File: src/rtl/fsmc_avm_bridge.sv
// FSMC host port to Avalon-MM master bridge with a posted-write FIFO,
// read-after-write ordering and a per-transfer bus timeout with sticky error.
module fsmc_avm_bridge #(
  parameter int AW          = 32,
  parameter int DW          = 16,
  parameter int WFIFO_DEPTH = 4,
  parameter int TIMEOUT     = 255
) (
  input  logic                           avm_clk,
  input  logic                           avm_reset_n,
  input  logic [AW-1:0]                  addr,
  input  logic                           ncs,
  input  logic                           rd_start,
  input  logic                           wr_start,
  input  logic [DW/8-1:0]                byte_en,
  input  logic [DW-1:0]                  data_in,
  output logic [DW-1:0]                  data_out,
  output logic                           wait_out,
  output logic                           err,
  input  logic                           err_clr,
  output logic [$clog2(WFIFO_DEPTH):0]   wfifo_level,
  output logic [AW-1:0]                  avm_addr,
  output logic                           avm_rd,
  output logic                           avm_wr,
  output logic [DW-1:0]                  avm_wdata,
  output logic [DW/8-1:0]                avm_byte_en,
  input  logic [DW-1:0]                  avm_rdata,
  input  logic                           avm_rdvalid,
  input  logic                           avm_wait
);

  localparam int BEW = DW / 8;
  localparam int PW  = $clog2(WFIFO_DEPTH);
  localparam int CW  = PW + 1;
  localparam int EW  = AW + DW + BEW;
  localparam int TCW = (TIMEOUT > 1) ? $clog2(TIMEOUT + 1) : 1;
  localparam logic [TCW-1:0] T_LAST   = (TIMEOUT > 0) ? TCW'(TIMEOUT - 1) : '0;
  localparam logic [CW-1:0]  FULL_CNT = CW'(WFIFO_DEPTH);

  typedef enum logic [1:0] {H_IDLE, H_WFULL, H_READ} h_state_t;
  typedef enum logic [2:0] {M_IDLE, M_WRITE, M_DRAIN, M_READ, M_READ_DATA} m_state_t;

  h_state_t h_state_reg, h_state_next;
  m_state_t m_state_reg, m_state_next;

  // ---------------------------------------------------------------- FIFO
  logic [EW-1:0] fifo_mem [WFIFO_DEPTH];
  logic [PW-1:0] wr_ptr_reg, rd_ptr_reg;
  logic [CW-1:0] count_reg;
  logic          push, pop;
  logic [EW-1:0] push_entry, head_entry;

  assign head_entry = fifo_mem[rd_ptr_reg];

  always_ff @(posedge avm_clk) begin
    if (push) fifo_mem[wr_ptr_reg] <= push_entry;
  end

  always_ff @(posedge avm_clk or negedge avm_reset_n) begin
    if (!avm_reset_n) begin
      wr_ptr_reg <= '0;
      rd_ptr_reg <= '0;
      count_reg  <= '0;
    end else begin
      if (push) wr_ptr_reg <= wr_ptr_reg + 1'b1;
      if (pop)  rd_ptr_reg <= rd_ptr_reg + 1'b1;
      case ({push, pop})
        2'b10:   count_reg <= count_reg + 1'b1;
        2'b01:   count_reg <= count_reg - 1'b1;
        default: count_reg <= count_reg;
      endcase
    end
  end

  // ------------------------------------------------------- shared decode
  logic          rd_prev_reg, wr_prev_reg;
  logic          wr_edge, rd_edge, rd_take, rd_go, fifo_empty, space;
  logic          rd_pend_reg, read_done, wr_done, timeout_hit, in_xfer;
  logic [AW-1:0] rd_addr_reg, rd_addr_sel;
  logic [TCW-1:0] tcnt_reg;

  assign wr_edge     = wr_start & ~wr_prev_reg & ~ncs;
  assign rd_edge     = rd_start & ~rd_prev_reg & ~ncs;
  // A write edge in the same cycle wins; the read is dropped.
  assign rd_take     = (h_state_reg == H_IDLE) & rd_edge & ~wr_edge;
  assign rd_go       = rd_pend_reg | rd_take;
  assign rd_addr_sel = rd_take ? addr : rd_addr_reg;
  assign fifo_empty  = (count_reg == '0);
  assign space       = (count_reg != FULL_CNT) | pop;
  assign in_xfer     = m_state_reg inside {M_WRITE, M_READ, M_READ_DATA};
  assign timeout_hit = (TIMEOUT != 0) && in_xfer && (tcnt_reg == T_LAST);
  assign wr_done     = (m_state_reg == M_WRITE) && (!avm_wait || timeout_hit);

  // ------------------------------------------------------------ host FSM
  logic          wait_reg, wait_next, latch_pend;
  logic [EW-1:0] pend_entry_reg;

  always_ff @(posedge avm_clk or negedge avm_reset_n) begin
    if (!avm_reset_n) begin
      h_state_reg    <= H_IDLE;
      wait_reg       <= 1'b1;
      pend_entry_reg <= '0;
      rd_pend_reg    <= 1'b0;
      rd_addr_reg    <= '0;
      // Strobes held high across reset must not look like fresh requests.
      rd_prev_reg    <= 1'b1;
      wr_prev_reg    <= 1'b1;
    end else begin
      h_state_reg <= h_state_next;
      wait_reg    <= wait_next;
      rd_prev_reg <= rd_start;
      wr_prev_reg <= wr_start;
      if (latch_pend) pend_entry_reg <= {addr, data_in, byte_en};
      if (rd_take) begin
        rd_pend_reg <= 1'b1;
        rd_addr_reg <= addr;
      end else if (read_done) begin
        rd_pend_reg <= 1'b0;
      end
    end
  end

  always_comb begin
    h_state_next = h_state_reg;
    case (h_state_reg)
      H_IDLE: begin
        if (wr_edge && !space) h_state_next = H_WFULL;
        else if (rd_take)      h_state_next = H_READ;
      end
      H_WFULL: if (space)     h_state_next = H_IDLE;
      H_READ:  if (read_done) h_state_next = H_IDLE;
      default: h_state_next = H_IDLE;
    endcase
  end

  always_comb begin
    push       = 1'b0;
    push_entry = {addr, data_in, byte_en};
    wait_next  = wait_reg;
    latch_pend = 1'b0;
    case (h_state_reg)
      H_IDLE: begin
        if (wr_edge) begin
          if (space) begin
            push = 1'b1;
          end else begin
            latch_pend = 1'b1;
            wait_next  = 1'b0;
          end
        end else if (rd_take) begin
          wait_next = 1'b0;
        end
      end
      H_WFULL: begin
        push_entry = pend_entry_reg;
        if (space) begin
          push      = 1'b1;
          wait_next = 1'b1;
        end
      end
      H_READ:  if (read_done) wait_next = 1'b1;
      default: wait_next = 1'b1;
    endcase
  end

  // ---------------------------------------------------------- master FSM
  logic          avm_rd_reg, avm_rd_next, avm_wr_reg, avm_wr_next;
  logic [AW-1:0] avm_addr_reg, avm_addr_next;
  logic [DW-1:0] avm_wdata_reg, avm_wdata_next, data_out_reg, data_out_next;
  logic [BEW-1:0] avm_byte_en_reg, avm_byte_en_next;
  logic          err_reg, err_next, tcnt_clr;

  always_ff @(posedge avm_clk or negedge avm_reset_n) begin
    if (!avm_reset_n) begin
      m_state_reg     <= M_IDLE;
      avm_rd_reg      <= 1'b0;
      avm_wr_reg      <= 1'b0;
      avm_addr_reg    <= '0;
      avm_wdata_reg   <= '0;
      avm_byte_en_reg <= '0;
      data_out_reg    <= '0;
      err_reg         <= 1'b0;
      tcnt_reg        <= '0;
    end else begin
      m_state_reg     <= m_state_next;
      avm_rd_reg      <= avm_rd_next;
      avm_wr_reg      <= avm_wr_next;
      avm_addr_reg    <= avm_addr_next;
      avm_wdata_reg   <= avm_wdata_next;
      avm_byte_en_reg <= avm_byte_en_next;
      data_out_reg    <= data_out_next;
      err_reg         <= err_next;
      if (tcnt_clr)     tcnt_reg <= '0;
      else if (in_xfer) tcnt_reg <= tcnt_reg + 1'b1;
    end
  end

  // The in-flight write stays at the FIFO head until it completes, so a
  // read issues straight from M_WRITE when that head is the last entry.
  always_comb begin
    m_state_next = m_state_reg;
    case (m_state_reg)
      M_IDLE, M_DRAIN: begin
        if (!fifo_empty) m_state_next = M_WRITE;
        else if (rd_go)  m_state_next = M_READ;
        else             m_state_next = M_IDLE;
      end
      M_WRITE: begin
        if (wr_done) begin
          if (rd_go && count_reg == CW'(1)) m_state_next = M_READ;
          else if (rd_go)                   m_state_next = M_DRAIN;
          else                              m_state_next = M_IDLE;
        end
      end
      M_READ: begin
        if (timeout_hit)    m_state_next = M_IDLE;
        else if (!avm_wait) m_state_next = M_READ_DATA;
      end
      M_READ_DATA: if (timeout_hit || avm_rdvalid) m_state_next = M_IDLE;
      default: m_state_next = M_IDLE;
    endcase
  end

  always_comb begin
    pop              = 1'b0;
    read_done        = 1'b0;
    tcnt_clr         = 1'b0;
    avm_rd_next      = avm_rd_reg;
    avm_wr_next      = avm_wr_reg;
    avm_addr_next    = avm_addr_reg;
    avm_wdata_next   = avm_wdata_reg;
    avm_byte_en_next = avm_byte_en_reg;
    data_out_next    = data_out_reg;
    err_next         = err_clr ? 1'b0 : err_reg;
    if (timeout_hit) err_next = 1'b1;

    if (m_state_next == M_WRITE && m_state_reg != M_WRITE) begin
      avm_wr_next = 1'b1;
      {avm_addr_next, avm_wdata_next, avm_byte_en_next} = head_entry;
      tcnt_clr = 1'b1;
    end
    if (m_state_next == M_READ && m_state_reg != M_READ) begin
      avm_rd_next   = 1'b1;
      avm_addr_next = rd_addr_sel;
      tcnt_clr      = 1'b1;
    end

    case (m_state_reg)
      M_WRITE: begin
        if (wr_done) begin
          pop         = 1'b1;
          avm_wr_next = 1'b0;
        end
      end
      M_READ: begin
        if (timeout_hit) begin
          avm_rd_next   = 1'b0;
          data_out_next = '1;
          read_done     = 1'b1;
        end else if (!avm_wait) begin
          avm_rd_next = 1'b0;
        end
      end
      M_READ_DATA: begin
        if (timeout_hit) begin
          data_out_next = '1;
          read_done     = 1'b1;
        end else if (avm_rdvalid) begin
          data_out_next = avm_rdata;
          read_done     = 1'b1;
        end
      end
      default: ;
    endcase
  end

  assign data_out    = data_out_reg;
  assign wait_out    = wait_reg;
  assign err         = err_reg;
  assign wfifo_level = count_reg;
  assign avm_addr    = avm_addr_reg;
  assign avm_rd      = avm_rd_reg;
  assign avm_wr      = avm_wr_reg;
  assign avm_wdata   = avm_wdata_reg;
  assign avm_byte_en = avm_byte_en_reg;

endmodule

File: config.mk
export PLATFORM = ihp-sg13g2
export DESIGN_NAME = fsmc_avm_bridge
export DESIGN_NICKNAME = d
export VERILOG_FILES = /design/src/rtl/fsmc_avm_bridge.sv
export SDC_FILE = /design/constraint.sdc
export NUM_CORES = 1
export LEC_CHECK = 0
export ABC_CLOCK_PERIOD_IN_PS = 3400
export BUFFER_PORTS_ARGS = -buffer_cell sg13g2_buf_4
export CAP_MARGIN = 15
export CELL_PAD_IN_SITES_DETAIL_PLACEMENT = 2
export CELL_PAD_IN_SITES_GLOBAL_PLACEMENT = 2
export CORE_UTILIZATION = 48
export DETAILED_ROUTE_END_ITERATION = 12
export GPL_ROUTABILITY_DRIVEN = 1
export PLACE_DENSITY = 0.89
export SYNTH_ARGS = -nofsm -noshare
export SYNTH_HDL_FRONTEND = slang
export SYNTH_SLANG_ARGS = --single-unit
File: constraint.sdc
create_clock -name avm_clk -period 3.4 [get_ports avm_clk]
set_input_delay 0.34 -clock avm_clk [delete_from_list [all_inputs] [get_ports avm_clk]]
set_output_delay 0.34 -clock avm_clk [all_outputs]
set_load 0.02 [all_outputs]
File: ihp-sg13g2_excerpts/config.mk
# Excerpt of ihp-sg13g2/config.mk
# A value set with ?= is a default, which the design's own settings replace.
export DONT_USE_CELLS += \
sg13g2_lgcp_1 \
sg13g2_sighold \
sg13g2_slgcp_1 \
sg13g2_dfrbp_2
export IO_PLACER_V ?= Metal2
export IO_PLACER_H ?= Metal3
export MIN_ROUTING_LAYER    ?= Metal2
export MAX_ROUTING_LAYER    ?= Metal5
File: ihp-sg13g2_excerpts/tech.lef
# Excerpt of ihp-sg13g2/lef/sg13g2_tech.lef
LAYER Metal1
  TYPE ROUTING ;
  DIRECTION HORIZONTAL ;
  PITCH 0.42 ;
  WIDTH 0.16 ;
END Metal1
LAYER Metal2
  TYPE ROUTING ;
  DIRECTION VERTICAL ;
  PITCH 0.48 ;
  WIDTH 0.20 ;
END Metal2
LAYER Metal3
  TYPE ROUTING ;
  DIRECTION HORIZONTAL ;
  PITCH 0.42 ;
  WIDTH 0.20 ;
END Metal3
LAYER Metal4
  TYPE ROUTING ;
  DIRECTION VERTICAL ;
  PITCH 0.48 ;
  WIDTH 0.20 ;
END Metal4
LAYER Metal5
  TYPE ROUTING ;
  DIRECTION HORIZONTAL ;
  PITCH 0.42 ;
  WIDTH 0.20 ;
END Metal5
# Excerpt of ihp-sg13g2/lef/sg13g2_stdcell.lef
SITE CoreSite
  CLASS CORE ;
  SIZE 0.48 BY 3.78 ;
END CoreSite
File: ihp-sg13g2_excerpts/setRC.tcl
# Excerpt of ihp-sg13g2/setRC.tcl
# kohm/um and pF/um, for estimates until the routed wires are extracted.
set_layer_rc -layer Metal2 -resistance 2.53519E-03 -capacitance 1.69121E-04
set_layer_rc -layer Metal3 -resistance 1.54329E-03 -capacitance 1.82832E-04
set_layer_rc -layer Metal4 -resistance 6.31424E-04 -capacitance 1.66454E-04
set_layer_rc -layer Metal5 -resistance 6.84051E-04 -capacitance 8.57431E-05
set_wire_rc -signal -resistance 2.07259E-03 -capacitance 1.73072E-04
set_wire_rc -clock -resistance 2.48603E-03 -capacitance 1.44812E-04
File: ihp-sg13g2_excerpts/cells.lib
/* An excerpt, not the whole library; the values are those that the flow read. Cells: for some kinds
   of gate, the type with the most instances after synthesis of run 1. Some cells of the worst setup
   path after synthesis of run 1 are included. Some of that path's arcs have their delay table, with
   only the index points near the path's slews and loads. Of an arc's conditions, only those that
   set its delay on the path are kept. Further tables are examples, with their first few index
   points only. Everything else is left out. */
/* ihp-sg13g2/lib/sg13g2_stdcell_typ_1p20V_25C.lib */
library (sg13g2_stdcell_typ_1p20V_25C) {
  delay_model : table_lookup;
  capacitive_load_unit (1,pf);
  leakage_power_unit : "1pW";
  time_unit : "1ns";
  voltage_unit : "1V";
  nom_temperature : 25;
  nom_voltage : 1.2;
  operating_conditions (sg13g2_stdcell_typ_1p20V_25C) {
    process : 1;
    temperature : 25;
    voltage : 1.2;
  }
  power_lut_template (POWER_7x7ds1) {
    variable_1 : input_transition_time;
    variable_2 : total_output_net_capacitance;
  }
  lu_table_template (TIMING_DELAY_7x7ds1) {
    variable_1 : input_net_transition;
    variable_2 : total_output_net_capacitance;
  }
  power_lut_template (passive_POWER_7x1ds1) {
    variable_1 : input_transition_time;
  }
  cell (sg13g2_a221oi_1) {
    area : 14.5152;
    pin (Y) {
      direction : "output";
      function : "!((A1*A2)+(B1*B2)+C1)";
      timing () {
        related_pin : "A2";
        timing_sense : negative_unate;
        timing_type : combinational;
        when : "(A1 * B1 * !B2 * !C1)";
        cell_rise (TIMING_DELAY_7x7ds1) {
          index_1 ("0.0186, 0.0966");
          index_2 ("0.001, 0.0234");
          values ( \
            "0.118621, 0.318279", \
            "0.148888, 0.349803" \
          );
        }
      }
    }
    pin (A1) {
      direction : "input";
      capacitance : 0.00296655;
    }
    pin (A2) {
      direction : "input";
      capacitance : 0.00300247;
    }
    pin (B1) {
      direction : "input";
      capacitance : 0.00292453;
    }
    pin (B2) {
      direction : "input";
      capacitance : 0.00302059;
    }
    pin (C1) {
      direction : "input";
      capacitance : 0.0028559;
    }
  }
  cell (sg13g2_and4_1) {
    area : 14.5152;
    pin (X) {
      direction : "output";
      function : "(A*B*C*D)";
      timing () {
        related_pin : "C";
        timing_sense : positive_unate;
        timing_type : combinational;
        cell_rise (TIMING_DELAY_7x7ds1) {
          index_1 ("0.0186, 0.0966");
          index_2 ("0.001, 0.0234");
          values ( \
            "0.135677, 0.218892", \
            "0.163985, 0.247489" \
          );
        }
      }
    }
    pin (A) {
      direction : "input";
      capacitance : 0.00236977;
    }
    pin (B) {
      direction : "input";
      capacitance : 0.00249579;
    }
    pin (C) {
      direction : "input";
      capacitance : 0.00249119;
    }
    pin (D) {
      direction : "input";
      capacitance : 0.00249915;
    }
  }
  cell (sg13g2_buf_2) {
    area : 9.072;
    pin (X) {
      direction : "output";
      function : "A";
      timing () {
        related_pin : "A";
        timing_sense : positive_unate;
        timing_type : combinational;
        cell_fall (TIMING_DELAY_7x7ds1) {
          index_1 ("0.0186, 0.0966");
          index_2 ("0.001, 0.0468");
          values ( \
            "0.0610477, 0.122568", \
            "0.0973287, 0.160149" \
          );
        }
      }
    }
    pin (A) {
      direction : "input";
      capacitance : 0.00261926;
    }
  }
  cell (sg13g2_dfrbpq_1) {
    area : 48.9888;
    cell_leakage_power : 510.516;
    pin (Q) {
      direction : "output";
      function : "IQ";
    }
    pin (CLK) {
      direction : "input";
      capacitance : 0.00276968;
      internal_power () {
        rise_power (passive_POWER_7x1ds1) {
          index_1 ("0.0186, 0.0966, 0.174");
          values ( \
            "0.0110468, 0.0106605, 0.0106869" \
          );
        }
      }
    }
    pin (D) {
      direction : "input";
      capacitance : 0.00141962;
    }
    pin (RESET_B) {
      direction : "input";
      capacitance : 0.00508666;
    }
    ff (IQ,IQN) {
      clear : "RESET_B'";
      clocked_on : "CLK";
      next_state : "D";
    }
  }
  cell (sg13g2_inv_1) {
    area : 5.4432;
    cell_leakage_power : 63.0032;
    pin (Y) {
      direction : "output";
      function : "!(A)";
    }
    pin (A) {
      direction : "input";
      capacitance : 0.00286745;
    }
  }
  cell (sg13g2_mux2_1) {
    area : 18.144;
    cell_leakage_power : 246.339;
    pin (X) {
      direction : "output";
      function : "(!S*A0)+(S*A1)";
      internal_power () {
        related_pin : "S";
        rise_power (POWER_7x7ds1) {
          index_1 ("0.0186, 0.0966, 0.174");
          index_2 ("0.001, 0.0234");
          values ( \
            "0.00907677, 0.00945737", \
            "0.00898543, 0.00934673", \
            "0.00895423, 0.00924473" \
          );
        }
      }
    }
    pin (A0) {
      direction : "input";
      capacitance : 0.00278055;
    }
    pin (A1) {
      direction : "input";
      capacitance : 0.00288461;
    }
    pin (S) {
      direction : "input";
      capacitance : 0.00505031;
    }
  }
  cell (sg13g2_nor2b_1) {
    area : 9.072;
    pin (Y) {
      direction : "output";
      function : "!(A+!B_N)";
      timing () {
        related_pin : "B_N";
        timing_sense : positive_unate;
        timing_type : combinational;
        cell_fall (TIMING_DELAY_7x7ds1) {
          index_1 ("0.0186, 0.0966, 0.174");
          index_2 ("0.001, 0.0234");
          values ( \
            "0.0589287, 0.112919", \
            "0.0923238, 0.147495", \
            "0.113054, 0.169206" \
          );
        }
      }
    }
    pin (A) {
      direction : "input";
      capacitance : 0.00292348;
    }
    pin (B_N) {
      direction : "input";
      capacitance : 0.00226593;
    }
  }
  cell (sg13g2_o21ai_1) {
    area : 9.072;
    cell_leakage_power : 126.64;
    pin (Y) {
      direction : "output";
      function : "!((A1+A2)*B1)";
    }
    pin (A1) {
      direction : "input";
      capacitance : 0.00337155;
    }
    pin (A2) {
      direction : "input";
      capacitance : 0.0033406;
    }
    pin (B1) {
      direction : "input";
      capacitance : 0.00320963;
    }
  }
}
Word level (Yosys, flattened, before mapping)
Memory sizes are Yosys's and may differ from the RTL's.
Index checks and enable logic that the tools add are counted.
- output and inout bits: 73
- register bits: 175
- word-level logic and storage cells: 141
- RAM bits: 200
- memories: 1
- memory list (name ; depth ; width ; read ports ; clocked after memory_dff ; wr ports ; line ; source):
    fifo_mem ; 4 ; 50 ; 1 ; 0 ; 1 ; 47 ; logic [EW-1:0] fifo_mem [WFIFO_DEPTH];
- equal/unequal tests: 22
- add/subtract/negate cells: 5
- mux-type cells: 58
- bitwise gates (word level): 12
- reductions and logical operators: 24
- operators by type and width (kind ; count):
    $mux W32 ; 3
    $mux W50 ; 1
    $mux W16 ; 3
    $pmux W16 S2 ; 1
    $mux W1 ; 30
    $mux W2 ; 8
    $mux W8 ; 2
    $mux W3 ; 4
    $ne A3 B3 Y1 const B ; 4
    $pmux W3 S4 ; 1
    $reduce_bool A2 Y1 ; 6
    $eq A3 B1 Y1 const B ; 3
    $eq A3 B2 Y1 const B ; 3
    $add A8 B1 Y8 const B ; 1
    $eq A8 B8 Y1 const B ; 1
    $and A1 B1 Y1 ; 6
    $logic_and A1 B1 Y1 ; 6
    $logic_not A3 Y1 ; 2
    $ne A2 B2 Y1 const B ; 3
    $ne A3 B2 Y1 const B ; 2
    $pmux W2 S3 ; 1
    $pmux W3 S2 ; 1
    $reduce_and A3 Y1 ; 2
    $add A2 B1 Y2 const B ; 2
    other kinds (16) ; 25

Logic depth before layout (Yosys ltp)
Gate-level depths: netlist of run 1.
- depth after elaboration: 16
- depth in mapped cells: 10
- gate-level depth less buffers: 6

Worst setup path before layout of run 1
OpenSTA, ideal clock, no wires.
- path kind: input -> register
- start point: input ncs
- end point: register avm_addr_reg[10] (netlist: avm_addr[10])
- path buffers: 3
- setup slack: 1970 ps
- setup time: 138 ps
- data required time: 3262 ps
- stages on the path: 9
- arrival time: 1292 ps
- cell sequence: nor3_2 and4_1 buf_2 nor2_1 or2_1 nor2b_1 buf_2 buf_2 a221oi_1
- word-level cells in the longest chain between the ends: 12
- elaborated cells between the ends (all ways): 21
- classes of those cells: 2 x eq/ne; 8 x mux; 7 x bitwise; 4 x reduce/logical
- ends and longest elaborated chain (element ; line ; source):
    start, declared ; 12 ; input logic ncs,
    $not A1 Y1 (*) ; 82, 83 ;
    $and A1 B1 Y1 (on tied branches) ; 83, 82 ;
    $and A1 B1 Y1 or $not A1 Y1 (tied branches) ; 85 ; assign rd_take = (h_state_reg == H_IDLE) & rd_edge & ~wr_edge;
    $and A1 B1 Y1 (*) ; 85 ;
    $or A1 B1 Y1 ; 86 ; assign rd_go = rd_pend_reg | rd_take;
    $mux W2 or $logic_and A1 B1 Y1 (tied branches) ; 211, 210 ;
    $mux W2 ; 210 ; if (rd_go && count_reg == CW'(1)) m_state_next = M_READ;
    $mux W3 ; 209 ; if (wr_done) begin
    $pmux W3 S4 ; 202 ; case (m_state_reg)
    $eq A3 B2 Y1 or $eq A3 B1 Y1 (tied branches) ; 242, 237 ;
    $logic_and A1 B1 Y1 (on tied branches) ; 242, 237 ;
    $mux W32 or $reduce_bool A2 Y1 (tied branches) ; -- ;
    end signal, assigned ; 188 ; avm_addr_reg <= avm_addr_next;
    end, declared ; 168 ; logic [AW-1:0] avm_addr_reg, avm_addr_next;
Every way passes the cells marked *; elsewhere a longest branch is shown, timed or not.
A chain may end at the register's enable or synchronous reset.

Worst setup path after layout of run 1
- start point: register tcnt_reg[5]
- end point: memory fifo_mem[1][34] (netlist bit)
- word-level cells in the longest chain between the ends: 12
- ends and longest elaborated chain (element ; line ; source):
    start, declared ; 80 ; logic [TCW-1:0] tcnt_reg;
    start signal, assigned ; 194 ; else if (in_xfer) tcnt_reg <= tcnt_reg + 1'b1;
    $eq A8 B8 Y1 (*) ; 91 ; assign timeout_hit = (TIMEOUT != 0) && in_xfer && (tcnt_reg == T_LAST);
    $logic_and A1 B1 Y1 (*) ; 91 ;
    $logic_or A1 B1 Y1 (*) ; 92 ; assign wr_done = (m_state_reg == M_WRITE) && (!avm_wait || timeout_hit);
    $logic_and A1 B1 Y1 (*) ; 92 ;
    $mux W1 (*) ; 250 ; if (wr_done) begin
    $mux W1 (*) ; 248 ; case (m_state_reg)
    $or A1 B1 Y1 (*) ; 89 ; assign space = (count_reg != FULL_CNT) | pop;
    $mux W1 (*) ; 144, 156 ;
    $mux W1 ; 143 ; if (wr_edge) begin
    $pmux W1 S2 (*) ; 141 ; case (h_state_reg)
    $mux W1 (*) ; 56 ; if (push) fifo_mem[wr_ptr_reg] <= push_entry;
    $mux W1 (not written as such) (*) ; 56 ;
    end, declared ; 47 ;
Marks and branches as above.

Use of the excerpt's cells after synthesis of run 1
- instances and area (cell ; count ; total area (µm²)):
    dfrbpq_1 ; 375 ; 18370.8
    mux2_1 ; 351 ; 6368.5
    inv_1 ; 63 ; 342.9
    o21ai_1 ; 41 ; 372.0
    nor2b_1 ; 35 ; 317.5
    a221oi_1 ; 33 ; 479.0
    buf_2 ; 18 ; 163.3
    and4_1 ; 2 ; 29.0
    other types (25) ; 274 ; 4476.1
    total ; 1192 ; 30919.2

Worst setup path after synthesis of run 1, arc by arc
OpenSTA, ideal clock, no wires.
- path kind: input -> register
- arrival at the input port: 0.3400 ns
- arcs (cell ; timing arc ; edges ; input transition (ns) ; load (pF) ; cell delay (ns)):
    nor3_2 ; A->Y ; fall->rise ; 0.0000 ; 0.0088 ; 0.0987
    and4_1 ; C->X ; rise->rise ; 0.0955 ; 0.0027 ; 0.1698
    buf_2 ; A->X ; rise->rise ; 0.0379 ; 0.0328 ; 0.1143
    nor2_1 ; B->Y ; rise->fall ; 0.0773 ; 0.0081 ; 0.0602
    or2_1 ; A->X ; fall->fall ; 0.0429 ; 0.0051 ; 0.1137
    nor2b_1 ; B_N->Y ; fall->fall ; 0.0345 ; 0.0026 ; 0.0696
    buf_2 ; A->X ; fall->fall ; 0.0266 ; 0.0136 ; 0.0818
    buf_2 ; A->X ; fall->fall ; 0.0343 ; 0.0295 ; 0.1068
    a221oi_1 ; A2->Y ; fall->rise ; 0.0573 ; 0.0014 ; 0.1373
- arrival time: 1.2921 ns
- data required time: 3.2617 ns
- setup slack: 1.9696 ns

==> impl_metrics.json, run 1 <==
{
  "yosysTopAreaCellShare_pct": 59.4,
  "hold_viol": 0,
  "holdBufCountCts": 0,
  "synth_cells": 1192,
  "clk_pin_slew_ns": 0.03,
  "synth_top_cell_by_area": "dfrbpq_1",
  "finClkSkew_ns": 0.00979,
  "hold-worst-slack_ns": 0.149,
  "max_freq_mhz": 389,
  "worst-endpoint-required_ns": 3.60,
  "grt_pass1_vias": 12200,
  "drt-pass1-iter-count": 4,
  "place_inst": 1590,
  "cts_max_level": 3,
  "cts_setup_buffers": 0,
  "crit_path_end_kind": "register",
  "num_vias": 10700,
  "nFillCells": 3285,
  "fin_crit_sh_pct": 75.5,
  "rsz0062_at_grt": "false",
  "wl_um": 63800,
  "hold_path_depth": 2,
  "die_area_sq_um": 83400,
  "dieWidth_um": 289,
  "synth_cell_types": 33,
  "drv_slew": 0,
  "antenna_found_initial": 0,
  "cts_tree": "built",
  "drive_gt1_share_pct": 12.9,
  "holdCritPathClass": "input port to register",
  "clk_path_buf_depth": 3,
  "cts_buffers": 56,
  "outcome": "finished clean",
  "clk_latency_ns": 0.33,
  "fin_util_pct": 58.0,
  "final-instance-count-excl-fill": 1648,
  "tns_ns": 0,
  "first_iter_violations": 502,
  "cts_resized": 0,
  "period_needed_ns": 2.57,
  "path_class": "register to register",
  "vias_per_cell": 6.52,
  "nets": 1722,
  "synth_area_sq_um": 30900,
  "n_tap_cell": 0,
  "crit_fanout": 8,
  "synth_ff_type": "dfrbpq_1",
  "wire_per_inst_um": 38.7,
  "ys_top_cells_by_count": "dfrbpq_1, mux2_1, inv_1",
  "grt_start_max_net_pins": 9,
  "fp.coreArea_sq_um": 63200,
  "row_count": 66,
  "drv_fanout": 0,
  "avgSynthCellArea_sq_um": 25.9,
  "ff2ff_path_depth": 8,
  "power.density_nw_per_um2": 460,
  "gp_congestion": 0.514,
  "ys_seq_area_share_pct": 59.4,
  "grt_pass1_wl_um": 97900,
  "die_h_um": 289,
  "ant_nets": 0,
  "cts.sinks": 375,
  "root_buffer": "buf_8",
  "drv_cap": 0,
  "diodes": 0,
  "synth_warnings": 1,
  "drc": 0,
  "hpwl_um": 46100,
  "ir_worst_vdd_mv": 5.54,
  "gr-usage-all-layers_pct": 9.99,
  "ios": 147,
  "ys_top_cells_by_area": "dfrbpq_1, mux2_1, mux4_1, a221oi_1, buf_8",
  "area_growth_pct": 18.6,
  "ys_seq_elements": 375,
  "initial_core_util_pct": 48.9,
  "synth_most_common_cell": "dfrbpq_1",
  "io_buffers": 146,
  "tightest_slew_ns": 0.735,
  "startpoint_type": "register",
  "setup_viol": 0,
  "gr-total-overflow": 0,
  "crit_arrival_ns": 2.77,
  "slew_headroom_pct": 70.7,
  "p_leak_nw": 1920,
  "largest_register_ffs": 200
}
where the power goes:
part           switching (mW)  internal [mW]  total (mW)
clock network            1.27           2.24        3.50
logic                    1.76           2.34        4.11
registers               0.734           8.52        9.26
total                    3.76           13.1        16.9
final timing paths:
kind	start	end	slack, ns
hold / removal	rd_start	rd_prev_reg	0.15
setup reg to reg	tcnt_reg[5]	fifo_mem[1][34]	0.83
hold reg to reg	data_out[8]	data_out[8]	0.30
min in group asynchronous	avm_reset_n	avm_addr[20]	0.41
setup / recovery	tcnt_reg[5]	fifo_mem[1][34]	0.83
max in group asynchronous	avm_reset_n	avm_addr[25]	2.08
worst max-delay path, cell delays in order (launching register included):
cell      delay [ns]
dfrbpq_1        0.20
and4_1          0.18
nand4_1         0.37
a21oi_2         0.24
o21ai_1         0.30
nor3_2          0.33
buf_1           0.29
buf_1           0.28
mux2_1          0.23
layout make-up:
class / count / area [sq um] / share of cell area (%)
sequential: 375 / 18400 / 50.1
timing repair buffer: 283 / 3120 / 8.51
multi-input combinational: 669 / 11000 / 30.0
clock inverter: 1 / 5.44 / 0.0148
inverter: 63 / 343 / 0.935
tie: 200 / 1450 / 3.96
clock buffer: 57 / 2390 / 6.52
routing by layer:
layer	vias up	wire length, um	global-route usage (%)
Metal5	-	9	0
Metal1	5348	-	-
Metal4	2	1170	0.199
Metal3	155	26200	14.6
Metal2	5239	36500	26.4
logic make-up after synthesis:
family,synth area share (%)
AOI/OAI and AO/OA,3.73
xor gates and xnor gates,0.563
buffers and inverters,5.02
DFF,59.4
muxes,26.8
other,0.0235
and+or+nand+nor,4.50
stage by stage:
stage / area, sq um / setup slack, ns / power (mW)
3_5_place_dp: 34300 / 0.942 / 13.3
5_1_grt: 36700 / 0.618 / 17.5
6_report: 36700 / 0.833 / 16.9
2_1_floorplan: 32400 / 1.97 / 12.0
4_1_cts: 36700 / 0.764 / 16.9
3_3_place_gp: 34300 / 1.03 / 13.1
cell usage in the layout, fill, tap and decap left out, types with 2 or more instances in the layout:
| master | n |
|---|---|
| dfrbpq_1 | 375 |
| mux2_1 | 351 |
| tiehi | 200 |
| buf_4 | 146 |
| buf_1 | 133 |
| inv_1 | 64 |
| mux4_1 | 50 |
| buf_16 | 48 |
| o21ai_1 | 41 |
| nand2b_1 | 38 |
| nor2b_1 | 35 |
| a221oi_1 | 33 |
| a21oi_1 | 22 |
| nor2_1 | 19 |
| nor3_1 | 19 |
| nand2_1 | 12 |
| xnor2_1 | 9 |
| buf_8 | 9 |
| and2_1 | 6 |
| a21o_1 | 6 |
| nand4_1 | 5 |
| or2_1 | 5 |
| nor3_2 | 4 |
| buf_2 | 4 |
| nand3_1 | 3 |
| xor2_1 | 3 |
| and4_1 | 2 |
Power figures use the tool's default switching activity.
==> run 2: changes to the inputs <==
==> config.mk (replaced) <==
export PLATFORM = ihp-sg13g2
export DESIGN_NAME = fsmc_avm_bridge
export DESIGN_NICKNAME = d
export VERILOG_FILES = /design/src/rtl/fsmc_avm_bridge.sv
export SDC_FILE = /design/constraint.sdc
export NUM_CORES = 1
export LEC_CHECK = 0
export ABC_CLOCK_PERIOD_IN_PS = 2520
export BUFFER_PORTS_ARGS = -buffer_cell sg13g2_buf_4
export CAP_MARGIN = 15
export CELL_PAD_IN_SITES_DETAIL_PLACEMENT = 2
export CELL_PAD_IN_SITES_GLOBAL_PLACEMENT = 2
export CORE_UTILIZATION = 45
export DETAILED_ROUTE_END_ITERATION = 12
export GPL_ROUTABILITY_DRIVEN = 1
export PLACE_DENSITY = 0.84
export SYNTH_ARGS = -nofsm -noshare
export SYNTH_HDL_FRONTEND = slang
export SYNTH_SLANG_ARGS = --single-unit
==> constraint.sdc (replaced) <==
create_clock -name avm_clk -period 2.52 [get_ports avm_clk]
set_input_delay 0.252 -clock avm_clk [delete_from_list [all_inputs] [get_ports avm_clk]]
set_output_delay 0.252 -clock avm_clk [all_outputs]
set_load 0.02 [all_outputs]
==> run 2 against run 1 <==
Combinational power is 34% higher. Global-route usage is 0.93 points lower. Worst hold slack worse by 0.077 ns. Critical path depth stayed put. Final cell count hardly changed. Maximum frequency is 19% higher. Utilization is 3.4 points lower. Die area is 5.8% higher. Largest power group unchanged. Highest routed layer is now Metal4.
==> impl_metrics.json, run 2 (synthesis results as in run 1) <==
{
  "row_count": 68,
  "clk_latency_ns": 0.32,
  "wl_um": 61100,
  "period_needed_ns": 2.16,
  "die_area_sq_um": 88300,
  "tightest_slew_ns": 0.494,
  "grt_start_max_net_pins": 9,
  "crit_arrival_ns": 2.36,
  "num_vias": 10300,
  "nets": 1721,
  "largest_register_ffs": 200,
  "rsz0062_at_grt": "false",
  "wire_per_inst_um": 37.1,
  "finalPower_mw": 22.7,
  "drc": 0,
  "max_freq_mhz": 463,
  "grt_pass1_wl_um": 93400,
  "drive_gt1_share_pct": 13.6,
  "pwr-share-comb_pct": 24.3,
  "p_leak_nw": 2150,
  "ir_worst_vdd_mv": 9.06,
  "finClkSkew_ns": 0.00811,
  "crit_path_end_kind": "register",
  "root_buffer": "buf_8",
  "vias_per_cell": 6.27,
  "fp.coreArea_sq_um": 67200,
  "cts_tree": "built",
  "p_int_mw": 17.7,
  "switching_share_pct": 21.9,
  "outcome": "finished clean",
  "drt-pass1-iter-count": 4,
  "nFillCells": 3674,
  "fin_crit_sh_pct": 85.8,
  "cts_max_level": 3,
  "grt_pass1_vias": 12000,
  "cts_buffers": 56,
  "ant_nets": 0,
  "first_iter_violations": 423,
  "worst-endpoint-required_ns": 2.72,
  "hold_viol": 0,
  "startpoint_type": "register",
  "diodes": 0,
  "die_h_um": 297,
  "cts_resized": 0,
  "gr-usage-all-layers_pct": 9.05,
  "clk_pin_slew_ns": 0.03,
  "dieWidth_um": 297,
  "power.density_nw_per_um2": 618,
  "holdBufCountCts": 0,
  "setup_viol": 0,
  "layout_common_cells": "dfrbpq_1, mux2_1, tiehi, buf_4, buf_1",
  "drv_fanout": 0,
  "final_common_cell": "dfrbpq_1",
  "gr-total-overflow": 0,
  "p_clk_share_pct": 20.8,
  "io_buffers": 146,
  "crit_fanout": 8,
  "cts_setup_buffers": 0,
  "initial_core_util_pct": 46.0,
  "drv_slew": 0,
  "drv_cap": 0,
  "area_growth_pct": 18.7,
  "n_tap_cell": 0,
  "gp_congestion": 0.495,
  "multi_input_area_sq_um": 11000,
  "cts.sinks": 375,
  "p_seq_share_pct": 54.9,
  "antenna_found_initial": 0,
  "ios": 147,
  "layout.area.seq_sq_um": 18400,
  "hpwl_um": 46100,
  "path_class": "register to register",
  "clk_path_buf_depth": 3,
  "slew_headroom_pct": 80.3,
  "switching_power_mw": 4.97,
  "tns_ns": 0,
  "holdCritPathClass": "input port to register"
}
==> run 2: changes by cell type in the layout (fill, tap and decap cells not counted), sizes merged <==
cell	previous run	this run
buf	340	339
==> run 2: path summary, 6_finish.rpt <==
| path | startpoint | to | slack, ns | cells past startpoint |
|---|---|---|---|---|
| worst min-delay path | wr_start | wr_prev_reg | 0.07 | 2 |
| worst max register to register | tcnt_reg[2] | fifo_mem[1][15] | 0.36 | 8 |
| min in group asynchronous | avm_reset_n | rd_addr_reg[8] | 0.38 | 2 |
| worst min register to register | h_state_reg[0] | h_state_reg[1] | 0.28 | 1 |
| worst max-delay path | tcnt_reg[2] | fifo_mem[1][15] | 0.36 | 8 |
| max in group asynchronous | avm_reset_n | avm_addr[0] | 1.48 | 4 |
==> run 2: per-layer routing <==
layer	vias to the layer above	share of wire, %	global-route usage (%)	routed length (um)
Metal1	5334	-	-	-
Metal2	4926	55	22.7	33500
Metal3	69	44	14.3	26900
Metal4	0	1.0	0.0483	620
Metal5	-	0	0	0
==> run 2: critical path: stages (launching register included) <==
cell and delay (ns):
dfrbpq_1 0.22, and4_1 0.16, nand4_1 0.36, a21oi_2 0.22, o21ai_1 0.26, nor3_2 0.16
buf_1 0.17, buf_1 0.27, mux2_1 0.23
==> run 2: cell type report <==
| cell class | count | share of cell area (%) |
|---|---|---|
| timing repair buffer | 282 | 8.56 |
| sequential | 375 | 50.1 |
| tie | 200 | 3.96 |
| multi-input combinational | 669 | 30.0 |
| inverter | 63 | 0.935 |
| clock inverter | 1 | 0.0148 |
| clock buffer | 57 | 6.51 |
==> run 2: stage by stage <==
stage | worst slack, ns | cells | hold slack [ns] | util (%) | cell area [sq um]
2_1_floorplan | 1.11 | 1391 | 0.256 | - | 32400
3_5_place_dp | 0.363 | 1589 | 0.278 | 51.0 | 34300
6_report | 0.359 | 1647 | 0.0719 | 54.6 | 36700
5_1_grt | 0.146 | 1647 | 0.0348 | 54.6 | 36700
3_3_place_gp | 0.473 | 1589 | 0.268 | 51.0 | 34300
4_1_cts | 0.357 | 1647 | 0.0396 | 54.6 | 36700
==> run 2: power by group through the flow <==
stage / clock, mW / combinational [mW] / sequential (mW)
after floorplan: 0 / 3.83 / 12.3
after global placement: 0 / 5.33 / 12.4
after detailed placement: 0 / 5.51 / 12.5
after CTS: 4.75 / 5.57 / 12.5
after global routing: 4.96 / 5.98 / 12.6
final: 4.71 / 5.51 / 12.4
==> run 3: changes to the inputs <==
--- a/config.mk
+++ b/config.mk
@@ -5,8 +5,8 @@
 export SDC_FILE = /design/constraint.sdc
 export NUM_CORES = 1
 export LEC_CHECK = 0
-export ABC_CLOCK_PERIOD_IN_PS = 2520
-export BUFFER_PORTS_ARGS = -buffer_cell sg13g2_buf_4
+export ABC_CLOCK_PERIOD_IN_PS = 2400
+export BUFFER_PORTS_ARGS = -buffer_cell sg13g2_buf_2
 export CAP_MARGIN = 15
 export CELL_PAD_IN_SITES_DETAIL_PLACEMENT = 2
 export CELL_PAD_IN_SITES_GLOBAL_PLACEMENT = 2
==> constraint.sdc (replaced) <==
create_clock -name avm_clk -period 2.4 [get_ports avm_clk]
set_input_delay 0.24 -clock avm_clk [delete_from_list [all_inputs] [get_ports avm_clk]]
set_output_delay 0.24 -clock avm_clk [all_outputs]
set_load 0.02 [all_outputs]
==> run 3 against run 2 <==
Maximum frequency grew 6.3%. Critical path depth is the same. First-iteration DRC count shrank 9.7%. Critical path type unchanged. Largest power group unchanged. Highest routed layer unchanged.
==> impl_metrics.json, run 3 (synthesis results as in run 1) <==
{
  "hpwl_um": 46200,
  "path_class": "register to register",
  "hold-worst-slack_ns": 0.0692,
  "p_seq_share_pct": 55.3,
  "rsz0062_at_grt": "false",
  "fin_crit_sh_pct": 84.7,
  "ios": 147,
  "layout_common_cells": "dfrbpq_1, mux2_1, tiehi, buf_2, buf_1",
  "cts.sinks": 375,
  "holdBufCountCts": 0,
  "row_count": 68,
  "first_iter_violations": 382,
  "drc": 0,
  "die_h_um": 297,
  "grt_pass1_vias": 12000,
  "tns_ns": 0,
  "pwr-share-comb_pct": 23.8,
  "crit_path_end_kind": "register",
  "cts_tree": "built",
  "final_area_sq_um": 36100,
  "drv_cap": 0,
  "hold_viol": 0,
  "cts_resized": 0,
  "wire_per_inst_um": 37.1,
  "holdCritPathClass": "input port to register",
  "startpoint_type": "register",
  "ant_nets": 0,
  "io_buffers": 146,
  "cts_buffers": 56,
  "clk_pin_slew_ns": 0.03,
  "antenna_found_initial": 0,
  "grt_pass1_wl_um": 93900,
  "drv_slew": 0,
  "root_buffer": "buf_8",
  "drv_fanout": 0,
  "clk_latency_ns": 0.33,
  "diodes": 0,
  "p_leak_nw": 2180,
  "drive_gt1_share_pct": 14.5,
  "gp_congestion": 0.494,
  "cts_max_level": 3,
  "max_freq_mhz": 492,
  "period_needed_ns": 2.03,
  "final_common_cell": "dfrbpq_1",
  "die_area_sq_um": 88300,
  "num_vias": 10400,
  "nets": 1728,
  "power.density_nw_per_um2": 655,
  "clk_path_buf_depth": 3,
  "switching_share_pct": 22.0,
  "nFillCells": 3677,
  "outcome": "finished clean",
  "switching_power_mw": 5.20,
  "vias_per_cell": 6.28,
  "cts_setup_buffers": 0,
  "fp.coreArea_sq_um": 67200,
  "crit_fanout": 8,
  "dieWidth_um": 297,
  "r2r_slack_ns": 0.37,
  "slew_headroom_pct": 73.8,
  "finalPower_mw": 23.6,
  "initial_core_util_pct": 46.0,
  "gr-usage-all-layers_pct": 9.06,
  "drt-pass1-iter-count": 5,
  "worst-endpoint-required_ns": 2.56,
  "p_int_mw": 18.4,
  "largest_register_ffs": 200,
  "finalWorstSetupSlack_ns": 0.366,
  "dp_slack_ns": 0.363,
  "grt_start_max_net_pins": 9,
  "n_tap_cell": 0,
  "ir_worst_vdd_mv": 11.6,
  "tightest_slew_ns": 0.657,
  "finClkSkew_ns": 0.0121,
  "wl_um": 61400,
  "area_growth_pct": 16.6,
  "placed_area_sq_um": 33700,
  "crit_arrival_ns": 2.20,
  "setup_viol": 0,
  "p_clk_share_pct": 20.9,
  "gr-total-overflow": 0
}
==> run 3: power groups by stage <==
| stage | clock (mW) | combinational [mW] | sequential, mW |
|---|---|---|---|
| 2_1_floorplan | 0 | 4.02 | 12.9 |
| 3_3_place_gp | 0 | 5.43 | 13.0 |
| 3_5_place_dp | 0 | 5.64 | 13.1 |
| 4_1_cts | 4.98 | 5.70 | 13.1 |
| 5_1_grt | 5.20 | 6.13 | 13.3 |
| 6_report | 4.93 | 5.62 | 13.1 |
==> run 3: critical path, stage by stage, from the launching register on <==
cell and delay [ns]:
dfrbpq_1 0.21, and4_1 0.18, nand4_1 0.17, buf_1 0.17, a21o_1 0.25, a21oi_1 0.18
inv_1 0.28, buf_1 0.23, a221oi_1 0.21
==> run 3: cell type report <==
| class | count | area [sq um] | share of cell area (%) |
|---|---|---|---|
| Tie cell | 200 | 1450 | 4.03 |
| Clock buffer | 57 | 2390 | 6.63 |
| Sequential cell | 375 | 18400 | 51.0 |
| Clock inverter | 1 | 5.44 | 0.0151 |
| Timing Repair Buffer | 289 | 2500 | 6.94 |
| Inverter | 63 | 343 | 0.951 |
| Multi-Input combinational cell | 669 | 11000 | 30.5 |
==> run 3: layer usage <==
layer | up-vias | GRT usage, % | routed length (um)
Metal5 | - | 0 | 0
Metal4 | 0 | 0.362 | 845
Metal3 | 70 | 14.5 | 27400
Metal2 | 4978 | 22.1 | 33100
Metal1 | 5339 | - | -
==> run 3: through the flow <==
stage / util (%) / std cells
after detailed placement: 50.1 / 1596
after global routing: 53.6 / 1654
after global placement: 50.1 / 1596
after CTS: 53.6 / 1654
after floorplan: - / 1391
final: 53.6 / 1654
==> run 3: worst paths after layout <==
path | end | cells after the start | start
worst max-delay path | avm_addr[12] | 8 | tcnt_reg[5]
worst min-delay path | err | 2 | err_clr
worst max register to register | avm_addr[12] | 8 | tcnt_reg[5]
worst min register to register | data_out[6] | 2 | data_out[6]
max in group asynchronous | data_out[15] | 4 | avm_reset_n
min in group asynchronous | pend_entry_reg[42] | 1 | avm_reset_n
